This design was run with a modified .lib file in place of the original IHP SG13G2 PDK's. Gate delays, capacitances and power were changed (see the excerpt below), so these are not the results of the original IHP SG13G2. The PDK's .lef, .gds and wire RC files are unchanged.

**src/rtl/sc_pkg.sv**
```systemverilog
// Shared stochastic-computing definitions: decoder FSM encoding and a
// reference helper for the signed bipolar estimate.
package sc_pkg;

    typedef enum logic [1:0] {
        SC_IDLE  = 2'd0,
        SC_ACCUM = 2'd1,
        SC_HOLD  = 2'd2
    } sc_dec_state_t;

    // Bipolar estimate of a window of 2**win_log2 bits holding `ones` ones.
    function automatic int sc_bipolar(input int ones, input int win_log2);
        return 2 * ones - (1 << win_log2);
    endfunction

endpackage

```
**src/rtl/sc_stream_decoder_if.sv**
```systemverilog
// Bit-in / result-out stream bundle of the stochastic decoder.
// Both channels use valid/ready: a transfer happens on every rising clock edge
// where valid && ready; the sender holds its payload stable until then.
interface sc_stream_decoder_if #(
    parameter int WIN_LOG2 = 6
);
    localparam int CNT_W = WIN_LOG2 + 1;

    logic             in_valid;
    logic             in_bit;
    logic             in_ready;
    logic             out_valid;
    logic             out_ready;
    logic [CNT_W-1:0] out_count;
    logic [CNT_W:0]   out_value;

    modport slave (
        input  in_valid, in_bit, out_ready,
        output in_ready, out_valid, out_count, out_value
    );

    modport master (
        output in_valid, in_bit, out_ready,
        input  in_ready, out_valid, out_count, out_value
    );
endinterface

```
**src/rtl/sc_ones_counter.sv**
```systemverilog
// Window bit counter and ones accumulator with end-of-window detect.
// clear dominates enable, so an abort on the last bit leaves both counters at zero.
module sc_ones_counter #(
    parameter int WIN_LOG2 = 6
) (
    input  logic                clk,
    input  logic                rst,
    input  logic                clear,
    input  logic                enable,
    input  logic                bit_in,
    output logic [WIN_LOG2-1:0] bit_cnt,
    output logic [WIN_LOG2:0]   ones,
    output logic                last
);
    localparam logic [WIN_LOG2-1:0] LAST_IDX = '1;

    assign last = enable && (bit_cnt == LAST_IDX);

    always_ff @(posedge clk) begin
        if (rst || clear) begin
            bit_cnt <= '0;
            ones    <= '0;
        end else if (enable) begin
            ones <= ones + {{WIN_LOG2{1'b0}}, bit_in};
            // bit_cnt parks at N-1; only a clear brings it back to zero
            if (!last) begin
                bit_cnt <= bit_cnt + 1'b1;
            end
        end
    end
endmodule

```
**src/rtl/sc_stream_decoder.sv**
```systemverilog
// Stochastic-to-binary decoder: counts ones over a 2**WIN_LOG2 bit window
// and offers the count (and optional bipolar estimate) on a valid/ready port.
module sc_stream_decoder
    import sc_pkg::*;
#(
    parameter int WIN_LOG2     = 6,
    parameter int BIPOLAR      = 0,
    parameter int AUTO_RESTART = 0
) (
    input  logic                clk,
    input  logic                rst,
    input  logic                start,
    input  logic                abort,
    output logic                busy,
    output sc_dec_state_t       dbg_state,
    output logic [WIN_LOG2-1:0] dbg_bit_cnt,
    sc_stream_decoder_if.slave  io
);
    localparam int             CNT_W = WIN_LOG2 + 1;
    localparam logic [CNT_W:0] N_EXT = (CNT_W + 1)'(1 << WIN_LOG2);

    sc_dec_state_t       state;
    logic                take;
    logic                clear;
    logic                win_last;
    logic [WIN_LOG2-1:0] bit_cnt;
    logic [CNT_W-1:0]    ones;
    logic [CNT_W-1:0]    total;
    logic [CNT_W:0]      bipolar_value;

    assign io.in_ready  = (state == SC_ACCUM);
    assign busy         = (state != SC_IDLE);
    assign dbg_state    = state;
    assign dbg_bit_cnt  = bit_cnt;
    assign take         = io.in_valid && io.in_ready;

    // The final bit is folded in here so the result appears one cycle after it.
    assign total         = ones + {{WIN_LOG2{1'b0}}, io.in_bit};
    assign bipolar_value = ({1'b0, total} << 1) - N_EXT;

    always_comb begin
        clear = 1'b0;
        if (state == SC_IDLE && start) begin
            clear = 1'b1;
        end else if (state != SC_IDLE && abort) begin
            clear = 1'b1;
        end else if (state == SC_HOLD && io.out_ready && AUTO_RESTART != 0) begin
            clear = 1'b1;
        end
    end

    sc_ones_counter #(.WIN_LOG2(WIN_LOG2)) u_counter (
        .clk     (clk),
        .rst     (rst),
        .clear   (clear),
        .enable  (take),
        .bit_in  (io.in_bit),
        .bit_cnt (bit_cnt),
        .ones    (ones),
        .last    (win_last)
    );

    always_ff @(posedge clk) begin
        if (rst) begin
            state        <= SC_IDLE;
            io.out_valid <= 1'b0;
            io.out_count <= '0;
            io.out_value <= '0;
        end else begin
            case (state)
                SC_IDLE: begin
                    if (start) begin
                        state <= SC_ACCUM;
                    end
                end
                SC_ACCUM: begin
                    // abort outranks a window that would close on this same cycle
                    if (abort) begin
                        state        <= SC_IDLE;
                        io.out_count <= '0;
                        io.out_value <= '0;
                    end else if (win_last) begin
                        state        <= SC_HOLD;
                        io.out_valid <= 1'b1;
                        io.out_count <= total;
                        io.out_value <= (BIPOLAR != 0) ? bipolar_value : '0;
                    end
                end
                SC_HOLD: begin
                    if (abort) begin
                        state        <= SC_IDLE;
                        io.out_valid <= 1'b0;
                        io.out_count <= '0;
                        io.out_value <= '0;
                    end else if (io.out_ready) begin
                        io.out_valid <= 1'b0;
                        state        <= (AUTO_RESTART != 0) ? SC_ACCUM : SC_IDLE;
                    end
                end
                default: begin
                    state        <= SC_IDLE;
                    io.out_valid <= 1'b0;
                end
            endcase
        end
    end
endmodule

```
**src/flat_wrapper.sv**
```systemverilog
// flat-port wrapper written by rule: the top's interface ports become plain ports
module sc_stream_decoder_flat import sc_pkg::*;
#(
    parameter int WIN_LOG2     = 6,
    parameter int BIPOLAR      = 0,
    parameter int AUTO_RESTART = 0
)
  (clk, rst, start, abort, busy, dbg_state, dbg_bit_cnt, io_in_valid, io_in_bit, io_out_ready, io_in_ready, io_out_valid, io_out_count, io_out_value);
  sc_stream_decoder_if #(.WIN_LOG2(WIN_LOG2)) io_i ();
  input  logic clk;
  input  logic rst;
  input  logic start;
  input  logic abort;
  output logic busy;
  output sc_dec_state_t dbg_state;
  output logic [WIN_LOG2-1:0] dbg_bit_cnt;
  input wire logic [$bits(io_i.in_valid)-1:0] io_in_valid;
  input wire logic [$bits(io_i.in_bit)-1:0] io_in_bit;
  input wire logic [$bits(io_i.out_ready)-1:0] io_out_ready;
  output wire logic [$bits(io_i.in_ready)-1:0] io_in_ready;
  output wire logic [$bits(io_i.out_valid)-1:0] io_out_valid;
  output wire logic [$bits(io_i.out_count)-1:0] io_out_count;
  output wire logic [$bits(io_i.out_value)-1:0] io_out_value;
  assign io_i.in_valid = io_in_valid;
  assign io_i.in_bit = io_in_bit;
  assign io_i.out_ready = io_out_ready;
  assign io_in_ready = io_i.in_ready;
  assign io_out_valid = io_i.out_valid;
  assign io_out_count = io_i.out_count;
  assign io_out_value = io_i.out_value;
  sc_stream_decoder #(.WIN_LOG2(WIN_LOG2), .BIPOLAR(BIPOLAR), .AUTO_RESTART(AUTO_RESTART)) u_core (.clk(clk), .rst(rst), .start(start), .abort(abort), .busy(busy), .dbg_state(dbg_state), .dbg_bit_cnt(dbg_bit_cnt), .io(io_i));
endmodule
```
**config.mk**
```make
export PLATFORM = ihp-sg13g2
export DESIGN_NAME = sc_stream_decoder_flat
export DESIGN_NICKNAME = d
export VERILOG_FILES = /design/src/rtl/sc_pkg.sv /design/src/rtl/sc_stream_decoder_if.sv /design/src/rtl/sc_ones_counter.sv /design/src/rtl/sc_stream_decoder.sv /design/src/flat_wrapper.sv
export SDC_FILE = /design/constraint.sdc
export NUM_CORES = 1
export LEC_CHECK = 0
export BUFFER_PORTS_ARGS = -buffer_cell sg13g2_buf_2
export CAP_MARGIN = 10
export CORE_MARGIN = 24
export CORE_UTILIZATION = 39
export DETAILED_ROUTE_END_ITERATION = 8
export LIB_FILES = /design/modified/sg13g2_stdcell_typ_1p20V_25C.lib
export SLEW_MARGIN = 30
export SYNTH_ARGS = -nofsm -noshare
export SYNTH_HDL_FRONTEND = slang
export SYNTH_SLANG_ARGS = --single-unit
```
**constraint.sdc**
```tcl
create_clock -name clk -period 1.25 [get_ports clk]
set_input_delay 0.25 -clock clk [delete_from_list [all_inputs] [get_ports clk]]
set_output_delay 0.25 -clock clk [all_outputs]
set_load 0.005 [all_outputs]
```
**ihp-sg13g2_excerpts/config.mk**
```make
# From ihp-sg13g2/config.mk (excerpt)
# The design's config.mk overrides what is set with ?=.
export DONT_USE_CELLS += \
sg13g2_lgcp_1 \
sg13g2_sighold \
sg13g2_slgcp_1 \
sg13g2_dfrbp_2
export IO_PLACER_V ?= Metal2
export IO_PLACER_H ?= Metal3
export MIN_ROUTING_LAYER    ?= Metal2
export MAX_ROUTING_LAYER    ?= Metal5
```
**ihp-sg13g2_excerpts/tech.lef**
```lef
# From ihp-sg13g2/lef/sg13g2_tech.lef (excerpt)
LAYER Metal2
  TYPE ROUTING ;
  DIRECTION VERTICAL ;
  PITCH 0.48 ;
  WIDTH 0.20 ;
END Metal2
LAYER Metal3
  TYPE ROUTING ;
  DIRECTION HORIZONTAL ;
  PITCH 0.42 ;
  WIDTH 0.20 ;
END Metal3
LAYER Metal4
  TYPE ROUTING ;
  DIRECTION VERTICAL ;
  PITCH 0.48 ;
  WIDTH 0.20 ;
END Metal4
LAYER Metal5
  TYPE ROUTING ;
  DIRECTION HORIZONTAL ;
  PITCH 0.42 ;
  WIDTH 0.20 ;
END Metal5
# From ihp-sg13g2/lef/sg13g2_stdcell.lef (excerpt)
SITE CoreSite
  CLASS CORE ;
  SIZE 0.48 BY 3.78 ;
END CoreSite
```
**ihp-sg13g2_excerpts/setRC.tcl**
```tcl
# From ihp-sg13g2/setRC.tcl (excerpt)
# kohm/um and pF/um, for estimates until the routed wires are extracted.
set_layer_rc -layer Metal2 -resistance 2.53519E-03 -capacitance 1.69121E-04
set_layer_rc -layer Metal3 -resistance 1.54329E-03 -capacitance 1.82832E-04
set_layer_rc -layer Metal4 -resistance 6.31424E-04 -capacitance 1.66454E-04
set_layer_rc -layer Metal5 -resistance 6.84051E-04 -capacitance 8.57431E-05
set_wire_rc -signal -resistance 2.07259E-03 -capacitance 1.73072E-04
set_wire_rc -clock -resistance 2.48603E-03 -capacitance 1.44812E-04
```
**ihp-sg13g2_excerpts/modified/cells.lib**
```liberty
/* modified .lib (not the original values) */
/* Excerpt of the modified library that the flow read. Cells: for some kinds of gate, the type with
   the most total area after synthesis of the first run. It also covers part of the worst setup path
   after layout of the first run. Some of that path's arcs have their delay table, with only the
   index points near the path's slews and loads. Further tables are examples, with their first few
   index points only. Other cells, attributes and tables are omitted. */
/* /design/modified/sg13g2_stdcell_typ_1p20V_25C.lib (modified) */
library (sg13g2_stdcell_typ_1p20V_25C) {
  delay_model : table_lookup;
  capacitive_load_unit (1,pf);
  leakage_power_unit : "1pW";
  time_unit : "1ns";
  voltage_unit : "1V";
  nom_voltage : 1.2;
  power_lut_template (POWER_7x7ds1) {
    variable_1 : input_transition_time;
    variable_2 : total_output_net_capacitance;
  }
  lu_table_template (TIMING_DELAY_7x7ds1) {
    variable_1 : input_net_transition;
    variable_2 : total_output_net_capacitance;
  }
  power_lut_template (passive_POWER_7x1ds1) {
    variable_1 : input_transition_time;
  }
  cell (sg13g2_a21oi_1) {
    area : 9.072;
    cell_leakage_power : 85.8578;
    pin (Y) {
      direction : "output";
      function : "!((A1*A2)+B1)";
      timing () {
        related_pin : "A1";
        timing_sense : negative_unate;
        timing_type : combinational;
        cell_rise (TIMING_DELAY_7x7ds1) {
          index_1 ("0.0186, 0.0966, 0.174");
          index_2 ("0.001, 0.0234, 0.039");
          values ( \
            "0.0375282, 0.142962, 0.214989", \
            "0.0581182, 0.16893, 0.241295", \
            "0.0693893, 0.190762, 0.264048" \
          );
        }
      }
    }
    pin (A1) {
      direction : "input";
      capacitance : 0.00259197;
    }
    pin (A2) {
      direction : "input";
      capacitance : 0.00262256;
    }
    pin (B1) {
      direction : "input";
      capacitance : 0.00247533;
    }
  }
  cell (sg13g2_and2_1) {
    area : 9.072;
    cell_leakage_power : 74.3094;
    pin (X) {
      direction : "output";
      function : "(A*B)";
      timing () {
        related_pin : "A";
        timing_sense : positive_unate;
        timing_type : combinational;
        cell_rise (TIMING_DELAY_7x7ds1) {
          index_1 ("0.0186, 0.0966, 0.174");
          index_2 ("0.001, 0.0234");
          values ( \
            "0.0861867, 0.175607", \
            "0.128033, 0.218719", \
            "0.155494, 0.247254" \
          );
        }
      }
    }
    pin (A) {
      direction : "input";
      capacitance : 0.00244086;
    }
    pin (B) {
      direction : "input";
      capacitance : 0.00243468;
    }
  }
  cell (sg13g2_buf_1) {
    area : 7.2576;
    cell_leakage_power : 49.6426;
    pin (X) {
      direction : "output";
      function : "A";
      timing () {
        related_pin : "A";
        timing_sense : positive_unate;
        timing_type : combinational;
        cell_rise (TIMING_DELAY_7x7ds1) {
          index_1 ("0.0186, 0.0966, 0.174");
          index_2 ("0.001, 0.0234, 0.039");
          values ( \
            "0.0432398, 0.100324, 0.138235", \
            "0.0721876, 0.129828, 0.167801", \
            "0.0902956, 0.148578, 0.186478" \
          );
        }
      }
    }
    pin (A) {
      direction : "input";
      capacitance : 0.0026708;
    }
  }
  cell (sg13g2_dfrbpq_1) {
    area : 48.9888;
    cell_leakage_power : 224.627;
    pin (Q) {
      direction : "output";
      function : "IQ";
    }
    pin (CLK) {
      direction : "input";
      capacitance : 0.00235423;
      internal_power () {
        rise_power (passive_POWER_7x1ds1) {
          index_1 ("0.0186, 0.0966");
          values ( \
            "0.0106049, 0.0102341" \
          );
        }
      }
    }
    pin (D) {
      direction : "input";
      capacitance : 0.00120668;
    }
    pin (RESET_B) {
      direction : "input";
      capacitance : 0.00432366;
    }
    ff (IQ,IQN) {
      clear : "RESET_B'";
      clocked_on : "CLK";
      next_state : "D";
    }
  }
  cell (sg13g2_dfrbpq_2) {
    area : 50.8032;
    pin (Q) {
      direction : "output";
      function : "IQ";
      timing () {
        related_pin : "CLK";
        timing_sense : non_unate;
        timing_type : rising_edge;
        cell_fall (TIMING_DELAY_7x7ds1) {
          index_1 ("0.0186, 0.0966");
          index_2 ("0.001, 0.0468, 0.078");
          values ( \
            "0.1718, 0.236044, 0.272155", \
            "0.210504, 0.274674, 0.310824" \
          );
        }
      }
    }
    pin (CLK) {
      direction : "input";
      capacitance : 0.0023622;
    }
    pin (D) {
      direction : "input";
      capacitance : 0.00120979;
    }
    pin (RESET_B) {
      direction : "input";
      capacitance : 0.00436111;
    }
    ff (IQ,IQN) {
      clear : "RESET_B'";
      clocked_on : "CLK";
      next_state : "D";
    }
  }
  cell (sg13g2_inv_1) {
    area : 5.4432;
    cell_leakage_power : 51.6626;
    pin (Y) {
      direction : "output";
      function : "!(A)";
      timing () {
        related_pin : "A";
        timing_sense : negative_unate;
        timing_type : combinational;
        cell_rise (TIMING_DELAY_7x7ds1) {
          index_1 ("0.0186, 0.0966");
          index_2 ("0.001, 0.0234");
          values ( \
            "0.0154235, 0.0636727", \
            "0.0298751, 0.0955342" \
          );
        }
      }
    }
    pin (A) {
      direction : "input";
      capacitance : 0.00329757;
    }
  }
  cell (sg13g2_mux2_1) {
    area : 18.144;
    cell_leakage_power : 140.413;
    pin (X) {
      direction : "output";
      function : "(!S*A0)+(S*A1)";
      timing () {
        related_pin : "A0";
        timing_sense : positive_unate;
        timing_type : combinational;
        cell_rise (TIMING_DELAY_7x7ds1) {
          index_1 ("0.0186, 0.0966, 0.174");
          index_2 ("0.001, 0.0234, 0.039");
          values ( \
            "0.0668757, 0.126655, 0.16423", \
            "0.0969375, 0.156998, 0.194655", \
            "0.117394, 0.178211, 0.215989" \
          );
        }
      }
    }
    pin (A0) {
      direction : "input";
      capacitance : 0.00239127;
    }
    pin (A1) {
      direction : "input";
      capacitance : 0.00248076;
    }
    pin (S) {
      direction : "input";
      capacitance : 0.00434327;
    }
  }
  cell (sg13g2_nand3_1) {
    area : 9.072;
    cell_leakage_power : 49.6953;
    pin (Y) {
      direction : "output";
      function : "!(A*B*C)";
    }
    pin (A) {
      direction : "input";
      capacitance : 0.00313895;
    }
    pin (B) {
      direction : "input";
      capacitance : 0.00328034;
    }
    pin (C) {
      direction : "input";
      capacitance : 0.0032473;
    }
  }
  cell (sg13g2_nand3b_1) {
    area : 12.7008;
    pin (Y) {
      direction : "output";
      function : "!(!A_N*B*C)";
      timing () {
        related_pin : "A_N";
        timing_sense : positive_unate;
        timing_type : combinational;
        cell_fall (TIMING_DELAY_7x7ds1) {
          index_1 ("0.0186, 0.0966");
          index_2 ("0.001, 0.0234");
          values ( \
            "0.0852859, 0.239744", \
            "0.120634, 0.275113" \
          );
        }
      }
    }
    pin (A_N) {
      direction : "input";
      capacitance : 0.00242259;
    }
    pin (B) {
      direction : "input";
      capacitance : 0.00324067;
    }
    pin (C) {
      direction : "input";
      capacitance : 0.00325893;
    }
  }
  cell (sg13g2_nor2_1) {
    area : 7.2576;
    cell_leakage_power : 56.388;
    pin (Y) {
      direction : "output";
      function : "!(A+B)";
      timing () {
        related_pin : "A";
        timing_sense : negative_unate;
        timing_type : combinational;
        cell_rise (TIMING_DELAY_7x7ds1) {
          index_1 ("0.0186, 0.0966, 0.174");
          index_2 ("0.001, 0.0234");
          values ( \
            "0.049918, 0.205771", \
            "0.0780766, 0.242808", \
            "0.0933769, 0.275123" \
          );
        }
      }
      internal_power () {
        related_pin : "B";
        rise_power (POWER_7x7ds1) {
          index_1 ("0.0186, 0.0966, 0.174");
          index_2 ("0.001, 0.0234, 0.039");
          values ( \
            "0.00176056, 0.00208986, 0.00209184", \
            "0.00169482, 0.00189022, 0.00191822", \
            "0.00181627, 0.00187279, 0.0018878" \
          );
        }
      }
    }
    pin (A) {
      direction : "input";
      capacitance : 0.00325353;
    }
    pin (B) {
      direction : "input";
      capacitance : 0.00312339;
    }
  }
  cell (sg13g2_o21ai_1) {
    area : 9.072;
    cell_leakage_power : 112.71;
    pin (Y) {
      direction : "output";
      function : "!((A1+A2)*B1)";
      timing () {
        related_pin : "A1";
        timing_sense : negative_unate;
        timing_type : combinational;
        cell_rise (TIMING_DELAY_7x7ds1) {
          index_1 ("0.0186, 0.0966, 0.174");
          index_2 ("0.001, 0.0234, 0.039");
          values ( \
            "0.0868939, 0.290715, 0.430279", \
            "0.123953, 0.332842, 0.472774", \
            "0.148049, 0.368895, 0.509339" \
          );
        }
      }
    }
    pin (A1) {
      direction : "input";
      capacitance : 0.00310183;
    }
    pin (A2) {
      direction : "input";
      capacitance : 0.00307335;
    }
    pin (B1) {
      direction : "input";
      capacitance : 0.00295286;
    }
  }
  cell (sg13g2_or2_1) {
    area : 9.072;
    cell_leakage_power : 73.5328;
    pin (X) {
      direction : "output";
      function : "(A+B)";
    }
    pin (A) {
      direction : "input";
      capacitance : 0.00249344;
    }
    pin (B) {
      direction : "input";
      capacitance : 0.00232009;
    }
  }
  cell (sg13g2_or2_2) {
    area : 10.8864;
    pin (X) {
      direction : "output";
      function : "(A+B)";
      timing () {
        related_pin : "B";
        timing_sense : positive_unate;
        timing_type : combinational;
        cell_fall (TIMING_DELAY_7x7ds1) {
          index_1 ("0.0186, 0.0966");
          index_2 ("0.001, 0.0468");
          values ( \
            "0.133646, 0.225556", \
            "0.173814, 0.266011" \
          );
        }
      }
    }
    pin (A) {
      direction : "input";
      capacitance : 0.00248065;
    }
    pin (B) {
      direction : "input";
      capacitance : 0.00230647;
    }
  }
  cell (sg13g2_or3_1) {
    area : 12.7008;
    pin (X) {
      direction : "output";
      function : "(A+B+C)";
      timing () {
        related_pin : "B";
        timing_sense : positive_unate;
        timing_type : combinational;
        cell_fall (TIMING_DELAY_7x7ds1) {
          index_1 ("0.0186, 0.0966, 0.174");
          index_2 ("0.001, 0.0234");
          values ( \
            "0.149885, 0.23762", \
            "0.182838, 0.270887", \
            "0.207288, 0.297187" \
          );
        }
      }
    }
    pin (A) {
      direction : "input";
      capacitance : 0.00262017;
    }
    pin (B) {
      direction : "input";
      capacitance : 0.00255291;
    }
    pin (C) {
      direction : "input";
      capacitance : 0.00242711;
    }
  }
  cell (sg13g2_tiehi) {
    area : 7.2576;
    cell_leakage_power : 24.3878;
    pin (L_HI) {
      direction : "output";
      function : "1";
    }
  }
  cell (sg13g2_xnor2_1) {
    area : 14.5152;
    cell_leakage_power : 97.3835;
    pin (Y) {
      direction : "output";
      function : "!(A^B)";
      timing () {
        related_pin : "A";
        timing_sense : non_unate;
        timing_type : combinational;
        cell_rise (TIMING_DELAY_7x7ds1) {
          index_1 ("0.0186, 0.0966");
          index_2 ("0.001, 0.0234");
          values ( \
            "0.055484, 0.190143", \
            "0.0835766, 0.222955" \
          );
        }
      }
      internal_power () {
        related_pin : "B";
        rise_power (POWER_7x7ds1) {
          index_1 ("0.0186, 0.0966");
          index_2 ("0.001, 0.0234");
          values ( \
            "0.00636373, 0.00633728", \
            "0.00609398, 0.0062201" \
          );
        }
      }
    }
    pin (A) {
      direction : "input";
      capacitance : 0.00657749;
    }
    pin (B) {
      direction : "input";
      capacitance : 0.00595332;
    }
  }
}
```
The following results are with the modified .lib, not the original.
# The excerpt's cells in the synthesized netlist of the first run
[synth_cell_usage]
columns = ["cell_type", "n", "area_um2"]
rows = [
  ["dfrbpq_1", 23, 1126.7],
  ["xnor2_1", 12, 174.2],
  ["nor2_1", 20, 145.2],
  ["nand3_1", 12, 108.9],
  ["o21ai_1", 9, 81.6],
  ["buf_1", 11, 79.8],
  ["mux2_1", 3, 54.4],
  ["a21oi_1", 5, 45.4],
  ["inv_1", 6, 32.7],
  ["or2_1", 3, 27.2],
  ["and2_1", 2, 18.1],
  ["nand3b_1", 1, 12.7],
  ["or3_1", 1, 12.7],
  ["tiehi", 1, 7.3],
  ["other types (10)", 31, 310.2],
  ["all cells", 140, 2237.1],
]

# Cell delays on the worst setup path of the routed design of the first run
# With extracted wires. A load is pins plus wire; the timer also models wire resistance, so a delay can differ from the table's value at that load.
[layout_launch]
kind = "reg2reg"
launch_clock_arrival_ns = 0.1649
[layout_arcs]
columns = ["cell_type", "arc", "edges", "wire_delay_in_ns", "input_slew_ns", "fanout", "load_pF", "arc_delay_ns"]
rows = [
  ["dfrbpq_2", "CLK to Q", "rise to fall", 0.0000, 0.0374, 7, 0.0299, 0.2214],
  ["nand3b_1", "A_N to Y", "fall to fall", 0.0004, 0.0600, 2, 0.0091, 0.1597],
  ["or3_1", "B to X", "fall to fall", 0.0001, 0.1121, 3, 0.0125, 0.2331],
  ["or2_2", "B to X", "fall to fall", 0.0002, 0.0732, 8, 0.0350, 0.2297],
  ["o21ai_1", "A1 to Y", "fall to rise", 0.0008, 0.0960, 1, 0.0029, 0.1413],
]
[layout_capture]
arrival_time_ns = 1.1517
required_time_ns = 1.2769
setup_slack_ns = 0.1253

The following results are with the modified .lib, not the original.
==> results_dict.tcl, run 1 <==
set metrics [dict create \
    die_height_um 123.7 \
    first_pass_iters 4 \
    yosys_warnings 1 \
    power_density_mw_per_mm2 466.3 \
    finClkSkew_ns 0.004536 \
    drc 0 \
    crit_type "flop to flop" \
    hold_buffers 0 \
    grt_max_degree 9 \
    hold_viol_final 0 \
    p_total_uw 1287 \
    syn_inst 140 \
    setup_viol 0 \
    worstSkewPairLatency_ns 0.17 \
    dieArea_mm2 0.01531 \
    drt_iter0_drc 58 \
    n_fill_cell 326 \
    place.gp.congestion 0.5202 \
    period_share_pct 89.98 \
    min_to "u_core.dbg_state[0]$_SDFFE_PP0P_" \
    hold_path_class "input pin to flop" \
    start_util_pct 41.33 \
    synth_area_mm2 0.002237 \
    num_vias 994 \
    grt_usage_pct 3.815 \
    htreeDepth 2 \
    io_buffers 24 \
    crit_fanout 8 \
    multi_input_area_um2 978.0 \
    ios 33 \
    r2r_start "u_core.dbg_state[1]$_SDFFE_PP0P_" \
    syn_area_per_cell_um2 15.98 \
    seq_area_frac_synth_pct 50.37 \
    grt_pass1_wl_mm 6.508 \
    max-slew-margin-rel_pct 90.30 \
    numCtsBuffers 5 \
    ff_latch_area_mm2 0.001129 \
    drv_fanout 0 \
    grt_antenna_before_repair 0 \
    arrival_ns 1.15 \
    grt_pass1_vias 1050 \
    synthToLayoutAreaGrowth_pct 23.36 \
    final_common_cell "buf_2" \
    clockBufferDepth 2 \
    rr_endpoint "u_core.io.out_count[4]$_SDFFE_PP0P_" \
    vias_per_cell 5.020 \
    ir_drop_v 0.002012 \
    cts_sinks 23 \
    critPathCaptureType "flop" \
    finalHoldWorstSlack_ns 0.2343 \
    cts_tree "built" \
    layout-drive-gt1-share_pct 18.69 \
    period_needed_ns 1.125 \
    r2r_cells 4 \
    hpwl_mm 3.182 \
    cp-start-kind "flop" \
    nets 206 \
    layout.cells.most_common_list "buf_2, tiehi, dfrbpq_1" \
    grt_overflow 0 \
    min_from "rst" \
    cap_viol_max_count 0 \
    power.leakage_uw 0.07525 \
    coreArea_mm2 0.005412 \
    clock-root-buffer "buf_4" \
    well_tap_count 0 \
    r2r_slack_ns 0.13 \
    ys_ff_latch 23 \
    max_freq_mhz 889.1 \
    critPathRequiredTime_ns 1.28 \
    worst_slew_pin_slew_ns 0.2432 \
    finalMaxSlewViolations 0 \
    clkTransAtPathRegs_ns 0.04 \
    status "finished clean" \
    final.setup.tns_ns 0 \
    wirelength_mm 3.935 \
    die_w_um 123.7 \
    rsz0062_at_grt "false" \
    avgRoutedWirePerCell_um 19.87 \
    rows 19 \
    yosysUniqueCellTypes 24 \
    worstHoldPathCells 2 \
    antenna_cells 0 \
    ant_nets 0 \
]
-- state kept, by name, indices dropped and copies added (netlist names) --
name	flops
u_core.u_counter.ones	7
u_core.io.out_valid	1
u_core.u_counter.bit_cnt	6
u_core.dbg_state	2
u_core.io.out_count	7
-- cells in the mapped netlist --
| cell type | instances | area (um2) |
|---|---|---|
| a21oi_1 | 5 | 45.36 |
| buf_4 | 2 | 29.03 |
| xor2_1 | 3 | 43.55 |
| nor3_1 | 12 | 108.9 |
| nand3b_1 | 1 | 12.70 |
| nor2b_1 | 3 | 27.22 |
| nor2_1 | 20 | 145.2 |
| nand2_1 | 3 | 21.77 |
| mux2_1 | 3 | 54.43 |
| inv_1 | 6 | 32.66 |
| and2_1 | 2 | 18.14 |
| nand2b_1 | 2 | 18.14 |
| tiehi | 1 | 7.258 |
| xnor2_1 | 12 | 174.2 |
| nand3_1 | 12 | 108.9 |
| dfrbpq_1 | 23 | 1127 |
| tielo | 1 | 7.258 |
| or2_1 | 3 | 27.22 |
| buf_1 | 11 | 79.83 |
| o21ai_1 | 9 | 81.65 |
| a22oi_1 | 1 | 10.85 |
| or3_1 | 1 | 12.70 |
| nor4_1 | 3 | 32.66 |
| nand4_1 | 1 | 10.89 |
-- layer usage --
layer	wire length, um	track usage, %	up-vias
Metal1	-	-	563
Metal2	2071	9.491	422
Metal3	1820	6.153	9
Metal4	43	0	0
Metal5	0	0	-
-- per-stage QoR --
step                setup slack, ns  utilization [%]  cell area, um2  instances
global route               0.005572            50.99            2760        198
CTS                         0.02893            50.22            2718        196
floorplan                    0.1039                -            2448        169
global placement            0.07349            48.74            2638        190
detailed placement          0.03097            48.74            2638        190
finish                       0.1253            50.99            2760        198
-- critical path, stage by stage, from the launching register on --
cell	delay, ns
dfrbpq_2	0.22
nand3b_1	0.16
or3_1	0.23
or2_2	0.23
o21ai_1	0.14
-- worst max path at each step --
stage / to / start
global placement: u_core.u_counter.ones[4]$_SDFFE_PP0P_ / io_in_valid
detailed placement: u_core.io.out_count[4]$_SDFFE_PP0P_ / io_in_valid
global route: u_core.u_counter.ones[4]$_SDFFE_PP0P_ / u_core.dbg_state[1]$_SDFFE_PP0P_
finish: u_core.io.out_count[4]$_SDFFE_PP0P_ / u_core.dbg_state[1]$_SDFFE_PP0P_
CTS: u_core.io.out_count[4]$_SDFFE_PP0P_ / u_core.dbg_state[1]$_SDFFE_PP0P_
floorplan: u_core.io.out_count[1]$_SDFFE_PP0P_ / u_core.dbg_state[0]$_SDFFE_PP0P_
-- kinds of logic after synthesis --
logic type,Yosys count,synth area share [%]
compound gates,15,6.162
xor+xnor,15,9.733
buf+inv,19,6.326
flops,23,50.37
mux,3,2.433
other cells,2,0.6488
simple gates,63,24.33
-- power by group --
group / switching (uW) / internal [uW]
logic: 40.9 / 17.4
clock network: 153 / 114
registers: 2.28 / 959
total: 196 / 1090
-- repair_timing --
item                                    in CTS  in global routing
hold endpoints to repair                     0                  0
resized for setup                            0                  6
endpoints found under the setup margin       0                 16
setup buffers                                0                  2
-- final cells by class --
cell class | instances | area share [%]
Clock buffer | 6 | 2.893
Inverter | 6 | 1.183
Multi-Input combinational cell | 96 | 35.44
Sequential cell | 23 | 40.89
Tie cell | 31 | 8.153
Timing Repair Buffer | 36 | 11.44
Note: power is estimated with default switching activity, not from simulation.
==> run 2: changes to the inputs <==
Settings changed: PLACE_DENSITY set to 0.62.
The following results are with the modified .lib, not the original.
==> run 2 against run 1 <==
Effect of this change:
- hold slack better by 0.0011 ns
- non-clock buffer count down 1
- sequential cell count did not move
- combinational power is 2% higher
- critical path depth did not move
- total power shrank 0.35%
- highest routed layer unchanged
==> results_dict.tcl, run 2 (synthesized netlist as in run 1, its figures left out) <==
set metrics [dict create \
    status "finished clean" \
    multi_input_area_um2 970.7 \
    hold_path_class "input pin to flop" \
    ios 33 \
    cpPeakStageDelay_ns 0.24 \
    critPathTopFamily "simple AND/OR/NAND/NOR gates" \
    crit_type "flop to flop" \
    switchingPower_uw 191.4 \
    power_density_mw_per_mm2 467.1 \
    htreeDepth 2 \
    p_total_uw 1282 \
    reg_top3 "u_core.io.out_count x7, u_core.u_counter.ones x7, u_core.u_counter.bit_cnt x6" \
    crit_fanout 8 \
    hold_viol_final 0 \
    grt_overflow 0 \
    cp.depth 4 \
    numCtsBuffers 5 \
    n_fill_cell 320 \
    worstSkewPairLatency_ns 0.16 \
    well_tap_count 0 \
    grt_pass1_vias 1064 \
    worstHoldPathCells 2 \
    clkPwrFrac_pct 20.4 \
    cts_sinks 23 \
    vias_per_cell 5.107 \
    die_w_um 123.7 \
    slowest_stage "dfrbpq_1" \
    worst_slew_pin_slew_ns 0.2317 \
    layout.cells.most_common_list "buf_2, tiehi, dfrbpq_1" \
    nets 205 \
    coreArea_mm2 0.005412 \
    setup_viol 0 \
    synthToLayoutAreaGrowth_pct 22.71 \
    clock-root-buffer "buf_4" \
    period_needed_ns 1.130 \
    place.gp.congestion 0.5033 \
    critPathRequiredTime_ns 1.27 \
    num_vias 1006 \
    ff_latch_area_mm2 0.001129 \
    drv_fanout 0 \
    power_frac_seq_pct 75.0 \
    fin_area_mm2 0.002745 \
    die_height_um 123.7 \
    ir_drop_v 0.002191 \
    avgRoutedWirePerCell_um 20.55 \
    grt_max_degree 9 \
    arrival_ns 1.15 \
    crit_chain "nand3_1, or3_1, or2_2, o21ai_1" \
    clockBufferDepth 2 \
    critPathCaptureType "flop" \
    finalHoldWorstSlack_ns 0.2354 \
    drt_iter0_drc 30 \
    period_share_pct 90.40 \
    grt_pass1_wl_mm 6.703 \
    cap_viol_max_count 0 \
    cts_tree "built" \
    cp-start-kind "flop" \
    rows 19 \
    power.leakage_uw 0.07653 \
    hpwl_mm 3.325 \
    swShare_pct 14.92 \
    dieArea_mm2 0.01531 \
    instances_no_fill 197 \
    grt_antenna_before_repair 0 \
    wirelength_mm 4.048 \
    crit_buf_inv 0 \
    finalMaxSlewViolations 0 \
    detailed_place.area_mm2 0.002638 \
    max-slew-margin-rel_pct 90.76 \
    max_freq_mhz 884.9 \
    layout-drive-gt1-share_pct 18.78 \
    start_util_pct 41.33 \
    clkTransAtPathRegs_ns 0.04 \
    r2r_cells 4 \
    io_buffers 24 \
    first_pass_iters 4 \
    dp_cells 190 \
    internal-power_uw 1091 \
    finClkSkew_ns 0.002543 \
    ant_nets 0 \
    grt_usage_pct 3.913 \
    comb_power_share_pct 4.7 \
    antenna_cells 0 \
    final_common_cell "buf_2" \
    drc 0 \
]
## run 2: cell count changes in the layout (fill, tap and decap cells not counted), sizes merged
cell,change
buf,-1
## run 2: cell type report
type	instances	share of cell area, %
Timing Repair Buffer	35	11.24
Sequential cell	23	41.11
Inverter	6	1.190
Tie cell	31	8.196
Clock buffer	6	2.908
Multi-Input combinational cell	96	35.36
## run 2: routing by layer
metal | track usage [%] | routed length, um | share of wire (%) | vias to the layer above
Metal1 | - | - | - | 560
Metal2 | 10.24 | 2158 | 53 | 434
Metal3 | 5.924 | 1794 | 44 | 12
Metal4 | 0 | 94 | 2.3 | 0
Metal5 | 0 | 0 | 0 | -
## run 2: power groups by stage
stage          combinational, uW  clock [uW]  sequential [uW]
6_report                    59.6         261              962
2_1_floorplan               35.3           0              972
4_1_cts                     56.7         273              961
5_1_grt                     70.1         307              960
3_5_place_dp                56.5           0              971
3_3_place_gp                54.9           0              971
## run 2: metrics by stage
step | setup slack (ns) | utilization [%] | TNS (ns)
2_1_floorplan | 0.1039 | - | 0
3_3_place_gp | 0.1173 | 48.74 | 0
3_5_place_dp | 0.07091 | 48.74 | 0
4_1_cts | 0.06021 | 50.22 | 0
5_1_grt | -0.01268 | 50.72 | -0.01268
6_report | 0.1200 | 50.72 | 0
## run 2: timing repair
| item | CTS | global route |
|---|---|---|
| setup buffers | 0 | 1 |
| hold buffers | 0 | 0 |
| resized for setup | 0 | 6 |
| setup endpoints to repair | 0 | 15 |
## run 2: final timing paths
kind | slack, ns | start | end
max | 0.12 | u_core.u_counter.bit_cnt[3]$_SDFFE_PP0P_ | u_core.io.out_count[1]$_SDFFE_PP0P_
min | 0.24 | rst | u_core.dbg_state[0]$_SDFFE_PP0P_
min reg2reg | 0.31 | u_core.io.out_count[3]$_SDFFE_PP0P_ | u_core.io.out_count[3]$_SDFFE_PP0P_
max reg2reg | 0.12 | u_core.u_counter.bit_cnt[3]$_SDFFE_PP0P_ | u_core.io.out_count[1]$_SDFFE_PP0P_
==> run 3: changes to the inputs <==
Settings changed: CORE_ASPECT_RATIO set to 1.5, SYNTH_HIERARCHICAL set to 1.
The following results are with the modified .lib, not the original.
==> run 3 against run 2 <==
Effect of this change:
- the flow now finishes with violations (negative setup slack)
- critical endpoint is now u_core/io.out_count[6]$_SDFFE_PP0P_
- fmax down 19%
- total power up 2.1%
- critical path depth up 3
- final cell count up 13%
- clock skew up 0.0031 ns
==> results_dict.tcl, run 3 <==
set metrics [dict create \
    status "finished with violations" \
    violations "negative setup slack" \
    ys_ff_latch 23 \
    start_util_pct 41.79 \
    coreArea_mm2 0.005383 \
    detailed_place.area_mm2 0.002800 \
    grt_pass1_vias 1139 \
    io_buffers 24 \
    place_ws_ns -0.1499 \
    r2r_slack_ns -0.15 \
    synth_comb_area_leader "simple AND/OR/NAND/NOR gates" \
    yosys.area_share.simple_pct 25.48 \
    switchingPower_uw 201.6 \
    yosys_warnings 5 \
    layout.cells.most_common_list "buf_1, buf_2, tiehi" \
    finClkSkew_ns 0.005648 \
    critPathRequiredTime_ns 1.27 \
    layout_setup_ws_ns -0.1534 \
    syn_inst 140 \
    synth_common_cells "dfrbpq_1, a21oi_1, nand2_1, o21ai_1, buf_1" \
    synthToLayoutAreaGrowth_pct 32.50 \
    hold_buffers 0 \
    num_vias 1135 \
    clockBufferDepth 2 \
    ant_nets 0 \
    grt_overflow 0 \
    final.setup.tns_ns -0.9826 \
    vias_per_cell 5.090 \
    crit_fanout 5 \
    hold_viol_final 0 \
    cap_viol_max_count 0 \
    cp-start-kind "flop" \
    drv_fanout 0 \
    hpwl_mm 3.634 \
    place.gp.congestion 0.5229 \
    hold_path_class "input pin to flop" \
    wirelength_mm 4.459 \
    antenna_cells 0 \
    clkPwrFrac_pct 21.4 \
    cts_tree "built" \
    cts_sinks 23 \
    rows 23 \
    die_height_um 141.0 \
    wl_metal4_um 77 \
    power_density_mw_per_mm2 439.3 \
    period_needed_ns 1.403 \
    max_freq_mhz 712.6 \
    worst_slew_pin_slew_ns 0.1702 \
    rsz0062_at_grt "true" \
    avgRoutedWirePerCell_um 20.00 \
    seq_area_frac_synth_pct 50.08 \
    yosys.area_share.xor_xnor_pct 6.452 \
    worstSkewPairLatency_ns 0.17 \
    grt_antenna_before_repair 0 \
    first_pass_iters 4 \
    internal-power_uw 1108 \
    syn_area_per_cell_um2 16.07 \
    grt_max_degree 9 \
    arrival_ns 1.43 \
    finalMaxSlewViolations 0 \
    yosysMostFrequentCell "dfrbpq_1" \
    max-slew-margin-rel_pct 93.21 \
    comb_power_share_pct 5.2 \
    period_share_pct 112.3 \
    synth_compound_gate_area_share_pct 12.09 \
    layout-drive-gt1-share_pct 20.63 \
    yosys.area.top_type "dfrbpq_1" \
    ys.flop_type "dfrbpq_1" \
    numCtsBuffers 5 \
    drc 0 \
    nets 229 \
    min_from "rst" \
    ir_drop_v 0.004107 \
    dieArea_mm2 0.01551 \
    dr_wl_metal3_mm 1.695 \
    power_frac_seq_pct 73.4 \
    fin_area_mm2 0.002981 \
    synth_top_area_share_pct 50.08 \
    crit_type "flop to flop" \
    synthTopCellsByArea "dfrbpq_1, a21oi_1, o21ai_1, xor2_1, nand2_1" \
    wl_metal2_mm 2.685 \
    grt_pass1_wl_mm 6.962 \
    critPathCaptureType "flop" \
    die_w_um 110.0 \
    reg_top3 "u_core/io.out_count x7, u_core/u_counter/ones x7, u_core/u_counter/bit_cnt x6" \
    setup_viol 9 \
    well_tap_count 0 \
    r2r_start "u_core/dbg_state[0]$_SDFFE_PP0P_" \
    p_total_uw 1310 \
    final_common_cell "buf_1" \
    htreeDepth 2 \
    n_fill_cell 301 \
    drt_iter0_drc 91 \
    swShare_pct 15.40 \
    synth_area_mm2 0.002250 \
    clock-root-buffer "buf_4" \
    utilization_pct 55.38 \
    clkTransAtPathRegs_ns 0.04 \
    yosysUniqueCellTypes 27 \
    grt_usage_pct 4.141 \
    power.leakage_uw 0.07189 \
    synth.area.mux_share_pct 0.8065 \
    ios 33 \
    startpoint "u_core/dbg_state[0]$_SDFFE_PP0P_" \
]
-- run 3: per-layer routing --
metal / vias to the layer above / global-route usage, % / part of all wire (%)
Metal1: 638 / - / -
Metal2: 472 / 12.31 / 60
Metal3: 25 / 5.210 / 38
Metal4: 0 / 0 / 1.7
Metal5: - / 0 / 0
-- run 3: through the flow --
step,cells,hold slack [ns]
3_5_place_dp,209,0.2875
4_1_cts,225,0.2258
5_1_grt,223,0.2188
2_1_floorplan,168,0.2740
3_3_place_gp,209,0.2824
6_report,223,0.2217
-- run 3: worst paths after layout --
| path | endpoint | cells past startpoint |
|---|---|---|
| max | u_core/io.out_count[6]$_SDFFE_PP0P_ | 7 |
| min | u_core/dbg_state[0]$_SDFFE_PP0P_ | 2 |
| max reg2reg | u_core/io.out_count[6]$_SDFFE_PP0P_ | 7 |
| min reg2reg | u_core/io.out_count[0]$_SDFFE_PP0P_ | 2 |
-- run 3: what timing repair did --
action                                  in CTS  in global routing
resized for setup                            0                 11
setup buffers                                8                  5
pin swaps                                    7                  8
gates cloned                                 0                  0
endpoints found under the hold margin        0                  0
endpoints found under the setup margin       8                 17
-- run 3: cells by family after synthesis --
group,after synthesis
AOI/OAI and AO/OA,29
xor gates and xnor gates,10
buffers and inverters,14
DFF,23
muxes,1
other,3
and+or+nand+nor,60
-- run 3: power by group through the flow --
stage	Sequential, uW	Combinational, uW	Clock (uW)
final	962	67.5	280
after global routing	960	77.5	325
after global placement	972	59.3	0
after detailed placement	972	60.6	0
after floorplan	974	32.9	0
after CTS	961	61.6	292
-- run 3: final cells by class --
class | count | area [um2] | share of cell area (%)
Sequential cell | 23 | 1129 | 37.86
Multi-Input combinational cell | 100 | 1049 | 35.18
Timing Repair Buffer | 56 | 457.2 | 15.34
Tie cell | 31 | 225.0 | 7.547
Clock buffer | 8 | 94.35 | 3.165
Inverter | 5 | 27.22 | 0.9130
-- run 3: critical path, cell delays in order (launching register included) --
cell	delay, ns
dfrbpq_2	0.19
nor2b_2	0.12
and2_2	0.15
and3_2	0.17
and2_2	0.16
nand3b_1	0.12
or2_2	0.22
o21ai_1	0.13
